[src/rtl/sync_dr_snk.sv]
// Dual-rail async link sink: synchronise, decode, buffer into a valid/ready stream.
// Optional illegal-codeword detection under SYNC_DR_SNK_ERR_DET_EN.
module sync_dr_snk #(
  parameter ENC = "TP",
  parameter int WIDTH = 1,
  parameter int DEPTH = 4,
  parameter int SYNC_STAGES = 2,
  localparam int RAIL_NUM = 2
) (
  input  logic                               clk,
  input  logic                               rst,
  output logic                               ack_o,
  input  logic [WIDTH-1:0][RAIL_NUM-1:0]     in,
  output logic [WIDTH-1:0]                   out_data,
  output logic                               out_valid,
  input  logic                               out_ready,
  output logic [$clog2(DEPTH):0]             count,
  output logic                               err
);

  localparam int  AW    = $clog2(DEPTH);
  localparam int  CW    = AW + 1;
  localparam bit  IS_FP = (ENC == "FP");

  typedef enum logic {WAIT_DATA, ACK_HI} state_e;

  logic [SYNC_STAGES-1:0][WIDTH-1:0][RAIL_NUM-1:0] sync_q;
  logic [WIDTH-1:0][RAIL_NUM-1:0] s;
  logic [WIDTH-1:0][RAIL_NUM-1:0] ref_q, ref_d;
  logic [WIDTH-1:0] r1, r0;
  logic             complete, spacer;
  state_e           state_q, state_d;
  logic             ack_q, ack_d;
  logic             push, pop, space;

  logic [WIDTH-1:0] mem_q [DEPTH];
  logic [AW-1:0]    wr_q, rd_q;
  logic [CW-1:0]    count_q;

  always_ff @(posedge clk or negedge rst) begin
    if (!rst) sync_q <= '0;
    else      sync_q <= {sync_q[SYNC_STAGES-2:0], in};
  end

  assign s = sync_q[SYNC_STAGES-1];

  // FP reads rail levels; TP reads rail transitions against the last token
  always_comb begin
    for (int i = 0; i < WIDTH; i++) begin
      if (IS_FP) begin
        r1[i] = s[i][1];
        r0[i] = s[i][0];
      end else begin
        r1[i] = s[i][1] ^ ref_q[i][1];
        r0[i] = s[i][0] ^ ref_q[i][0];
      end
    end
    complete = &(r1 ^ r0);
    spacer   = ~|(r1 | r0);
  end

  assign out_valid = (count_q != '0);
  assign pop       = out_valid & out_ready;
  assign space     = (count_q < CW'(DEPTH)) | pop;

  always_comb begin
    state_d = state_q;
    ack_d   = ack_q;
    ref_d   = ref_q;
    push    = 1'b0;
    if (IS_FP) begin
      unique case (state_q)
        WAIT_DATA: begin
          if (complete && space) begin
            push    = 1'b1;
            ack_d   = 1'b1;
            state_d = ACK_HI;
          end
        end
        ACK_HI: begin
          if (spacer) begin
            ack_d   = 1'b0;
            state_d = WAIT_DATA;
          end
        end
        default: state_d = WAIT_DATA;
      endcase
    end else if (complete && space) begin
      push  = 1'b1;
      ack_d = ~ack_q;
      ref_d = s;
    end
  end

  always_ff @(posedge clk or negedge rst) begin
    if (!rst) begin
      state_q <= WAIT_DATA;
      ack_q   <= 1'b0;
      ref_q   <= '0;
    end else begin
      state_q <= state_d;
      ack_q   <= ack_d;
      ref_q   <= ref_d;
    end
  end

  always_ff @(posedge clk or negedge rst) begin
    if (!rst) begin
      for (int i = 0; i < DEPTH; i++) mem_q[i] <= '0;
      wr_q    <= '0;
      rd_q    <= '0;
      count_q <= '0;
    end else begin
      if (push) begin
        mem_q[wr_q] <= r1;
        wr_q        <= wr_q + 1'b1;
      end
      if (pop) rd_q <= rd_q + 1'b1;
      unique case ({push, pop})
        2'b10:   count_q <= count_q + 1'b1;
        2'b01:   count_q <= count_q - 1'b1;
        default: count_q <= count_q;
      endcase
    end
  end

`ifdef SYNC_DR_SNK_ERR_DET_EN
  logic err_q;

  // both rails of a bit asserted (or both toggled) can never be a legal token
  always_ff @(posedge clk or negedge rst) begin
    if (!rst) err_q <= 1'b0;
    else      err_q <= err_q | (|(r1 & r0));
  end

  assign err = err_q;
`else
  assign err = 1'b0;
`endif

  assign ack_o    = ack_q;
  assign count    = count_q;
  assign out_data = mem_q[rd_q];

endmodule

[config.mk]
export PLATFORM = ihp-sg13g2
export DESIGN_NAME = sync_dr_snk
export DESIGN_NICKNAME = d
export VERILOG_FILES = /design/src/rtl/sync_dr_snk.sv
export SDC_FILE = /design/constraint.sdc
export NUM_CORES = 1
export LEC_CHECK = 0
export BUFFER_PORTS_ARGS = -buffer_cell sg13g2_buf_1
export CAP_MARGIN = 15
export CELL_PAD_IN_SITES_DETAIL_PLACEMENT = 0
export CELL_PAD_IN_SITES_GLOBAL_PLACEMENT = 2
export CORE_MARGIN = 20
export CORE_UTILIZATION = 36
export DETAILED_ROUTE_END_ITERATION = 8
export PLACE_DENSITY_LB_ADDON = 0.1
export SETUP_SLACK_MARGIN = 0.2
export SLEW_MARGIN = 0
export SYNTH_ARGS = -nofsm -noshare
export SYNTH_HDL_FRONTEND = slang
export SYNTH_SLANG_ARGS = --single-unit
[constraint.sdc]
create_clock -name clk -period 1.25 [get_ports clk]
set_input_delay 0.1875 -clock clk [delete_from_list [all_inputs] [get_ports clk]]
set_output_delay 0.1875 -clock clk [all_outputs]
set_load 0.005 [all_outputs]
==> run_results.csv, run 1 <==
group,metric,value,unit
setup_path,path_max_fanout,7,
die,die_y,105.9,µm
clock_network,clk_path_buf_depth,2,
synthesis,netlist_area,1562,µm²
synthesis,synth-compound-area-share,4.646,%
power,leakage,145.2,nW
synthesis,ys_types,25,
clock_network,clockRootBuffer,"buf_2",
setup_path,critPathKind,"reg2reg",
sta,fin_crit,1.033,ns
hold_path,hold_path.startpoint,"in[0]",
synthesis,synthMuxAreaShare,13.36,%
synthesis,synth_comb_area_leader,"multiplexers",
setup_path,startpoint_type,"flip-flop",
die,tap_cells,0,
detailed_routing,route.metal4.wl,11,µm
sta,fin_ws,0.2169,ns
job,maxCapViolCount,0,
synthesis,ys_seq_area_share,56.45,%
sta,clock_skew,0.005112,ns
sta,drv_slew,0,
placed_design,io_buffers,10,
setup_path,crit_start,"s[1]$_DFF_PN0_",
detailed_routing,wl_metal2,1314,µm
power,p_per_area,1323,nW/µm²
sta,worst_pin_slew,0.2203,ns
sta,period_share,82.65,%
placed_design,hpwl,1741,µm
detailed_routing,drc,0,
setup_path,crit_family,"XOR/XNOR gates",
final_layout,layout-drive-gt1-share,13.40,%
sta,final-setup-viol-count,0,
global_route,antenna_found_initial,0,
synthesis,ys_warn_count,1,
clock_network,cts_buffers,5,
detailed_routing,drt-initial-drc-count,29,
setup_path,r2r-start,"s[1]$_DFF_PN0_",
synthesis,syn_nets,78,
die,pin_count,12,
synthesis,yosys.area.top_type,"dfrbpq_1",
setup_path,crit_path_max_incr_delay,0.20,ns
final_layout,nets,102,
hold_path,min_path_type,"in2reg",
final_layout,fin_cells,97,
sta,fanout_violations,0,
placed_design,pre_cts_slack,0.1188,ns
detailed_routing,route.vias.total,591,
clock_network,clock-sinks,18,
setup_path,worst_setup_path_end_kind,"flip-flop",
global_route,gr-total-overflow,0,
detailed_routing,route.metal3.wl,1041,µm
synthesis,synthXorXnorAreaFrac,7.433,%
detailed_routing,drt-pass1-iter-count,4,
placed_design,gp_congestion,0.4736,
clock_network,htree_levels,2,
synthesis,netlist.area_leader.share,56.45,%
setup_path,crit_path_cell_trace,"xor2_1, xnor2_1, buf_2, buf_8, a221oi_1, nand3b_1",
global_route,grt_pass1_wl,3866,µm
final_layout,n_antenna_cell,0,
run_status,status,"completed",
synthesis,avgSynthCellArea,21.40,µm²
detailed_routing,vias_per_cell,6.093,
sta,rsz0062_at_grt,"yes",
synthesis,synthFlopType,"dfrbpq_1",
die,start_util,39.57,%
die,placementRows,16,
placed_design,dp.cells,87,
power,peakVddDrop,0.005107,V
sta,final_hold_viol_count,0,
global_route,grt_usage,3.300,%
die,coreArea,3948,µm²
sta,maxSlewHeadroom,91.22,%
setup_path,path_buf_inv,2,
detailed_routing,wire_per_inst,24.40,µm
setup_path,required,1.32,ns
setup_path,cp_slowest_cell,"dfrbpq_1",
die,die_area,11210,µm²
synthesis,synthSimpleGateAreaFrac,12.54,%
synthesis,yosys_register_bits,18,
final_layout,area_growth,11.61,%
clock_network,insertion_delay,0.19,ns
global_route,grt_max_degree,9,
setup_path,critPathArrivalTime,1.10,ns
global_route,grt_pass1_vias,611,
clock_network,cts_tree,"done",
sta,fin_tns_setup,0,ns
sta,max_freq,0.9679,GHz
power,power,0.002306,W
clock_network,cts.reportedPaths.clkPinSlew,0.05,ns
detailed_routing,drtAntennaViolNets,0,
synthesis,synthCells,73,
die,die_w,105.9,µm
synthesis,yosys-top-cells-area,"dfrbpq_1, xnor2_1, mux4_1",
detailed_routing,routed_wl,2367,µm
## final timing paths
kind	endpoint	slack, ns	depth (start not counted)
worst max-delay path	count[1]$_DFFE_PN0P_	0.22	6
worst min-delay path	sync_q[0]$_DFF_PN0_	0.08	1
worst max register to register	count[1]$_DFFE_PN0P_	0.22	6
worst min register to register	s[1]$_DFF_PN0_	0.20	0
max in group asynchronous	ref_q[0]$_DFFE_PN0P_	0.71	2
min in group asynchronous	count[0]$_DFFE_PN0P_	0.25	1
## repair_timing
item / CTS / global route
pin swaps: 1 / 6
gates resized for setup: 1 / 5
setup endpoints to repair: 7 / 11
setup buffers: 1 / 2
hold endpoints to repair: 0 / 0
hold buffers: 0 / 0
cloned: 0 / 0
## cell families after synthesis
kind of cell | after synthesis
AO/OA/AOI/OAI | 7
XOR/XNOR | 8
buffers and inverters | 9
flip-flops | 18
multiplexers | 9
other | 1
AND/OR/NAND/NOR | 21
## cell usage after synthesis (2+ instances only)
master,n
nand4_1,5
nand3_1,3
buf_1,2
xnor2_1,7
nor2_1,2
mux2_1,4
mux4_1,2
o21ai_1,4
dfrbpq_1,18
nand2_1,5
inv_1,5
mux2_2,3
## registers in the layout (all words and copies together), names as in the netlist
signal  cells
mem_q       4
count       3
sync_q      2
ref_q       2
wr_q        2
rd_q        2
ack_o       1
s           2
## placed cells by master (no fill, tap or decap), types with 2 or more instances in the layout
| cell | count |
|---|---|
| buf_1 | 18 |
| buf_2 | 7 |
| dfrbpq_1 | 17 |
| inv_1 | 7 |
| mux2_1 | 4 |
| mux2_2 | 3 |
| mux4_1 | 2 |
| nand2_1 | 4 |
| nand3_1 | 3 |
| nand4_1 | 5 |
| nor2_1 | 2 |
| o21ai_1 | 4 |
| xnor2_1 | 7 |
## layer usage
layer | share of wire [%] | global-route usage [%] | up-vias
Metal5 | 0 | 0 | -
Metal1 | - | - | 316
Metal2 | 56 | 8.692 | 266
Metal3 | 44 | 4.992 | 9
Metal4 | 0.46 | 0 | 0
## per-stage QoR
stage	hold WS [ns]	util [%]	area, µm²
6_report	0.07543	44.16	1744
4_1_cts	0.06874	43.20	1706
3_3_place_gp	0.1847	41.54	1640
5_1_grt	0.05210	44.16	1744
2_1_floorplan	0.1836	-	1562
3_5_place_dp	0.1943	41.54	1640
## power breakdown
| part | total (W) | switching (W) | internal, W |
|---|---|---|---|
| clock network | 0.000208 | 0.000124 | 0.0000842 |
| logic | 0.000872 | 0.000370 | 0.000502 |
| registers | 0.00123 | 0.000118 | 0.00111 |
## layout make-up
class	count	area, µm²
clock inverter	2	10.89
fill	244	2205
sequential	18	883.6
inverter	5	27.22
clock buffer	5	45.36
tie	1	7.258
timing repair buffer	21	172.4
multi-input combinational	45	596.9
(Power assumes the default switching activity.)
==> inputs of run 2 (changes only) <==
==> constraint.sdc (replaced) <==
create_clock -name clk -period 0.84 [get_ports clk]
set_input_delay 0.126 -clock clk [delete_from_list [all_inputs] [get_ports clk]]
set_output_delay 0.126 -clock clk [all_outputs]
set_load 0.005 [all_outputs]
==> run_results.csv, run 2 (synthesized netlist as in run 1, its figures left out) <==
group,metric,value,unit
sta,fin_crit,1.025,ns
clock_network,clock-sinks,18,
final_layout,layout-drive-gt1-share,28.81,%
die,placementRows,16,
detailed_routing,drc,0,
power,peakVddDrop,0.007244,V
clock_network,cts_buffers,5,
setup_path,worst_setup_path_end_kind,"flip-flop",
detailed_routing,drt-pass1-iter-count,4,
placed_design,gp_congestion,0.4733,
detailed_routing,drt-initial-drc-count,33,
power,pwr-share-comb,45.2,%
sta,rsz0062_at_grt,"yes",
run_status,failed_checks,"setup timing",
final_layout,area_growth,33.22,%
die,tap_cells,0,
setup_path,critPathArrivalTime,1.10,ns
global_route,grt_max_degree,9,
job,maxCapViolCount,0,
setup_path,required,0.91,ns
sta,max_freq,0.9759,GHz
placed_design,dp.cells,93,
power,switching_share,25.58,%
setup_path,startpoint_type,"flip-flop",
global_route,grt_pass1_vias,708,
placed_design,hpwl,1822,µm
sta,drv_slew,0,
sta,maxSlewHeadroom,91.45,%
detailed_routing,wire_per_inst,22.11,µm
sta,worst_pin_slew,0.2143,ns
hold_path,min_path_type,"in2async",
sta,final-setup-viol-count,13,
clock_network,clockRootBuffer,"buf_2",
final_layout,final_common_cell,"buf_1",
global_route,grt_usage,3.680,%
sta,timing.hold.ws,0.1757,ns
sta,clock_skew,0.009036,ns
clock_network,htree_levels,2,
final_layout,nets,122,
power,intPower,0.002948,W
power,p_switching,0.001013,W
global_route,antenna_found_initial,0,
global_route,gr-total-overflow,0,
global_route,grt_pass1_wl,4298,µm
power,p_per_area,1903,nW/µm²
placed_design,io_buffers,10,
final_layout,final_cell_mix,"buf_1, buf_2, dfrbpq_1",
die,pin_count,12,
final_layout,n_antenna_cell,0,
power,leakage,128.5,nW
detailed_routing,drtAntennaViolNets,0,
die,coreArea,3948,µm²
sta,fin_ws,-0.1847,ns
final_layout,largest_reg_flops,4,
run_status,status,"complete, but fails checks",
detailed_routing,vias_per_cell,5.466,
clock_network,cts_tree,"done",
clock_network,clk_path_buf_depth,2,
clock_network,cts.reportedPaths.clkPinSlew,0.06,ns
setup_path,path_max_fanout,4,
final_layout,regMostFlops,"mem_q",
sta,fanout_violations,0,
die,start_util,39.57,%
sta,final_hold_viol_count,0,
die,die_area,11210,µm²
clock_network,insertion_delay,0.19,ns
final_layout,fin_cells,118,
setup_path,critPathKind,"reg2reg",
detailed_routing,route.vias.total,645,
die,die_y,105.9,µm
sta,period_share,122.0,%
power,clkPwrFrac,8.3,%
die,die_w,105.9,µm
detailed_routing,routed_wl,2609,µm
power,p_seq_share,46.5,%
==> run 2: cell count changes in the layout (fill, tap and decap cells not counted), moves of 2 or more <==
cell and change:
buf_2 +6, buf_4 +3, buf_1 +4, dfrbpq_1 -5, buf_8 +5, dlygate4sd3_1 +2
dfrbpq_2 +5
==> run 2: area by class of cell <==
class / instances / area, µm²
Sequential cell: 18 / 892.7
Fill cell: 237 / 1867
Inverter: 5 / 27.22
Tie cell: 1 / 7.258
Clock inverter: 2 / 10.89
Clock buffer: 6 / 52.62
Timing Repair Buffer: 41 / 488.1
Multi-Input combinational cell: 45 / 602.4
==> run 2: repair_timing <==
item                       CTS  global route
hold endpoints to repair     0             2
gates cloned                 0             0
setup buffers               13             2
hold buffers                 0             2
pin swaps                    5             4
resized for setup           20             5
setup endpoints to repair   19            19
==> run 2: worst paths after layout <==
kind | start | to | slack [ns] | cells past startpoint
max | ref_q[1]$_DFFE_PN0P_ | mem_q[0]$_DFFE_PN0P_ | -0.18 | 5
min | rst | count[1]$_DFFE_PN0P_ | 0.18 | 1
max reg2reg | ref_q[1]$_DFFE_PN0P_ | mem_q[0]$_DFFE_PN0P_ | -0.18 | 5
min reg2reg | sync_q[1]$_DFF_PN0_ | s[1]$_DFF_PN0_ | 0.19 | 0
max in group asynchronous | rst | ack_o$_DFFE_PN0P_ | 0.37 | 2
min in group clk | sync_q[1]$_DFF_PN0_ | s[1]$_DFF_PN0_ | 0.19 | 0
==> run 2: critical path, cell delays in order, from the launching register on <==
cell	delay, ns
dfrbpq_2	0.20
xor2_1	0.13
xnor2_1	0.17
buf_2	0.13
nand4_1	0.11
mux2_2	0.17
==> run 2: stage by stage <==
step	instance area (µm²)	setup WS [ns]	setup TNS [ns]	utilization (%)	total power [W]
2_1_floorplan	1575	-0.1985	-1.652	-	0.002789
3_3_place_gp	1709	-0.1821	-1.487	43.29	0.003063
3_5_place_dp	1709	-0.1980	-1.621	43.29	0.003088
4_1_cts	1980	-0.1890	-1.926	50.14	0.003807
5_1_grt	2081	-0.2386	-2.599	52.71	0.004195
6_report	2081	-0.1847	-1.806	52.71	0.003961
==> run 2: power groups by stage <==
stage | clock network [W] | registers (W) | logic (W)
5_1_grt | 0.000370 | 0.00187 | 0.00195
6_report | 0.000327 | 0.00184 | 0.00179
2_1_floorplan | 0 | 0.00182 | 0.000967
3_3_place_gp | 0 | 0.00183 | 0.00123
4_1_cts | 0.000340 | 0.00184 | 0.00163
3_5_place_dp | 0 | 0.00184 | 0.00124
==> run 2: layer usage <==
| metal | routed length, µm | vias up | GRT usage, % |
|---|---|---|---|
| Metal5 | 0 | - | 0 |
| Metal3 | 1087 | 3 | 5.388 |
| Metal4 | 3 | 0 | 0 |
| Metal1 | - | 356 | - |
| Metal2 | 1518 | 286 | 9.933 |
==> inputs of run 3 (changes only) <==
--- a/config.mk
+++ b/config.mk
@@ -5,14 +5,15 @@
 export SDC_FILE = /design/constraint.sdc
 export NUM_CORES = 1
 export LEC_CHECK = 0
+export ABC_AREA = 1
 export BUFFER_PORTS_ARGS = -buffer_cell sg13g2_buf_1
 export CAP_MARGIN = 15
 export CELL_PAD_IN_SITES_DETAIL_PLACEMENT = 0
 export CELL_PAD_IN_SITES_GLOBAL_PLACEMENT = 2
 export CORE_MARGIN = 20
-export CORE_UTILIZATION = 36
+export CORE_UTILIZATION = 34
 export DETAILED_ROUTE_END_ITERATION = 8
-export PLACE_DENSITY_LB_ADDON = 0.1
+export PLACE_DENSITY = 0.86
 export SETUP_SLACK_MARGIN = 0.2
 export SLEW_MARGIN = 0
 export SYNTH_ARGS = -nofsm -noshare
==> run_results.csv, run 3 <==
group,metric,value,unit
synthesis,yosys-top-cells-area,"dfrbpq_1, nand2_1, xnor2_1",
run_status,status,"complete, but fails checks",
synthesis,synthFlopType,"dfrbpq_1",
final_layout,area_growth,35.86,%
sta,drv_slew,0,
setup_path,crit_start,"s[1]$_DFF_PN0_",
synthesis,netlist_area,1559,µm²
sta,worst_pin_slew,0.1488,ns
setup_path,ff2ff_path_depth,7,
setup_path,cp_slowest_cell,"dfrbpq_2",
global_route,grt_pass1_wl,4399,µm
synthesis,synth-compound-area-share,5.120,%
setup_path,ff2ff_setup_slack,-0.12,ns
power,intPower,0.002749,W
setup_path,path_common_cell,"nand2_2",
synthesis,synthSimpleGateAreaFrac,23.87,%
sta,final_hold_viol_count,0,
sta,final-setup-viol-count,12,
synthesis,yosys_register_bits,18,
clock_network,htree_levels,2,
detailed_routing,wl_metal2,1629,µm
final_layout,final_cell_mix,"buf_1, buf_2, nand2_2",
synthesis,syn_nets,96,
die,tap_cells,0,
detailed_routing,drt-pass1-iter-count,4,
setup_path,worst_setup_path_end_kind,"flip-flop",
detailed_routing,routed_wl,2725,µm
detailed_routing,routed.top_layer,"Metal4",
synthesis,ys_types,20,
global_route,grt_usage,3.705,%
placed_design,hpwl,1979,µm
synthesis,synthCells,91,
synthesis,ys_top_cells_by_count,"nand2_1, dfrbpq_1, inv_1",
clock_network,cts.reportedPaths.clkPinSlew,0.06,ns
clock_network,cts_tree,"done",
die,die_w,107.7,µm
hold_path,min_path_type,"in2async",
sta,timing.hold.ws,0.1973,ns
setup_path,required,0.92,ns
job,maxCapViolCount,0,
detailed_routing,drt-initial-drc-count,28,
final_layout,final_common_cell,"buf_1",
die,coreArea,4318,µm²
placed_design,gp_congestion,0.5035,
power,peakVddDrop,0.01581,V
die,start_util,36.09,%
sta,period_share,114.4,%
power,switching_share,30.07,%
detailed_routing,route.vias.total,714,
detailed_routing,route.metal3.wl,1080,µm
setup_path,path_max_fanout,6,
setup_path,critPathArrivalTime,1.04,ns
synthesis,netlist.area_leader.share,56.58,%
sta,fanout_violations,0,
synthesis,ys_warn_count,1,
power,clkPwrFrac,8.1,%
final_layout,regMostFlops,"mem_q",
synthesis,synthMuxAreaShare,2.328,%
sta,fin_tns_setup,-1.084,ns
synthesis,avgSynthCellArea,17.13,µm²
sta,fin_ws,-0.1208,ns
sta,max_freq,1.041,GHz
global_route,grt_pass1_vias,716,
detailed_routing,vias_per_cell,5.028,
clock_network,clock-sinks,18,
clock_network,clk_path_buf_depth,2,
sta,fin_crit,0.9608,ns
run_status,failed_checks,"setup timing",
setup_path,r2r-start,"s[1]$_DFF_PN0_",
synthesis,yosys.area.top_type,"dfrbpq_1",
power,p_per_area,1857,nW/µm²
sta,maxSlewHeadroom,94.07,%
synthesis,yosysMostFrequentCell,"nand2_1",
clock_network,clockRootBuffer,"buf_2",
global_route,grt_max_degree,9,
detailed_routing,route.metal4.wl,15,µm
die,placementRows,17,
detailed_routing,drc,0,
setup_path,critPathKind,"reg2reg",
final_layout,n_antenna_cell,0,
final_layout,final_cell_area,2117,µm²
power,p_switching,0.001182,W
synthesis,ys_seq_area_share,56.58,%
final_layout,nets,147,
sta,clock_skew,0.009257,ns
final_layout,largest_reg_flops,4,
die,die_y,107.7,µm
final_layout,layout-drive-gt1-share,35.92,%
placed_design,postPlaceCellArea,1780,µm²
detailed_routing,drtAntennaViolNets,0,
power,leakage,147.1,nW
die,die_area,11600,µm²
setup_path,crit_path_max_incr_delay,0.21,ns
setup_path,startpoint_type,"flip-flop",
placed_design,io_buffers,10,
global_route,antenna_found_initial,0,
detailed_routing,wire_per_inst,19.19,µm
clock_network,insertion_delay,0.19,ns
power,pwr-share-comb,44.4,%
synthesis,synthXorXnorAreaFrac,8.382,%
sta,rsz0062_at_grt,"yes",
clock_network,cts_buffers,5,
die,pin_count,12,
setup_path,crit_path_cell_trace,"xor2_1, nand2_2, nand2_2, nand2_2, buf_1, buf_1, xnor2_1",
synthesis,synth_comb_area_leader,"simple AND/OR/NAND/NOR gates",
global_route,gr-total-overflow,0,
power,p_seq_share,47.5,%
## run 3: cell count changes after synthesis, moves of 2 or more
| cell | previous run | this run |
|---|---|---|
| mux4_1 | 2 | 0 |
| mux2_1 | 4 | 2 |
| nor2b_1 | 0 | 2 |
| a21oi_1 | 1 | 3 |
| mux2_2 | 3 | 0 |
| nand2_1 | 5 | 22 |
| nand3_1 | 3 | 7 |
| inv_1 | 5 | 8 |
| nand4_1 | 5 | 2 |
| nand2_2 | 0 | 5 |
## run 3: kinds of logic after synthesis
logic type	count (synthesis)
muxes	2
buffers and inverters	9
AOI/OAI and AO/OA	8
DFF	18
and+or+nand+nor	44
xor gates and xnor gates	9
other	1
## run 3: per-stage QoR
stage	utilization, %	power, W	std cells	worst slack (ns)
after floorplan	-	0.002633	91	-0.05674
after global placement	41.22	0.003067	120	-0.04370
after detailed placement	41.22	0.003116	120	-0.1297
after CTS	47.35	0.003862	137	-0.1174
after global routing	49.03	0.004200	142	-0.2067
final	49.03	0.003931	142	-0.1208
## run 3: layout make-up
cell class	count	area, µm²
tie	1	7.258
clock buffer	5	45.36
timing repair buffer	45	435.5
multi-input combinational	63	671.3
fill	273	2201
inverter	8	50.80
clock inverter	2	10.89
sequential	18	896.3
## run 3: routing by layer
layer | track usage, % | vias up
Metal1 | - | 407
Metal2 | 10.13 | 300
Metal3 | 5.311 | 7
Metal4 | 0 | 0
Metal5 | 0 | -
## run 3: worst paths after layout
| check | endpoint |
|---|---|
| min in group clk | s[1]$_DFF_PN0_ |
| setup / recovery | ack_o$_DFFE_PN0P_ |
| hold reg to reg | s[1]$_DFF_PN0_ |
| setup reg to reg | ack_o$_DFFE_PN0P_ |
| hold / removal | count[1]$_DFFE_PN0P_ |
| max in group asynchronous | mem_q[1]$_DFFE_PN0P_ |
## run 3: worst max-delay path, delay by kind of cell, from the launching register on
family / cells / cell delay, ns
DFF: 1 / 0.21
and+or+nand+nor: 3 / 0.25
buffers and inverters: 2 / 0.16
xor gates and xnor gates: 2 / 0.23
## run 3: timing repair
item / CTS / global route
hold endpoints to repair: 0 / 2
pin swaps: 11 / 2
hold buffers: 0 / 2
resized for setup: 32 / 4
setup buffers: 10 / 3
endpoints found under the setup margin: 18 / 20
gates cloned: 0 / 0
## run 3: power groups by stage
stage	logic, W	registers (W)	clock network [W]
final	0.00175	0.00187	0.000318
after global routing	0.00193	0.00190	0.000373
after CTS	0.00166	0.00187	0.000330
after detailed placement	0.00126	0.00186	0
after global placement	0.00122	0.00185	0
after floorplan	0.000812	0.00182	0
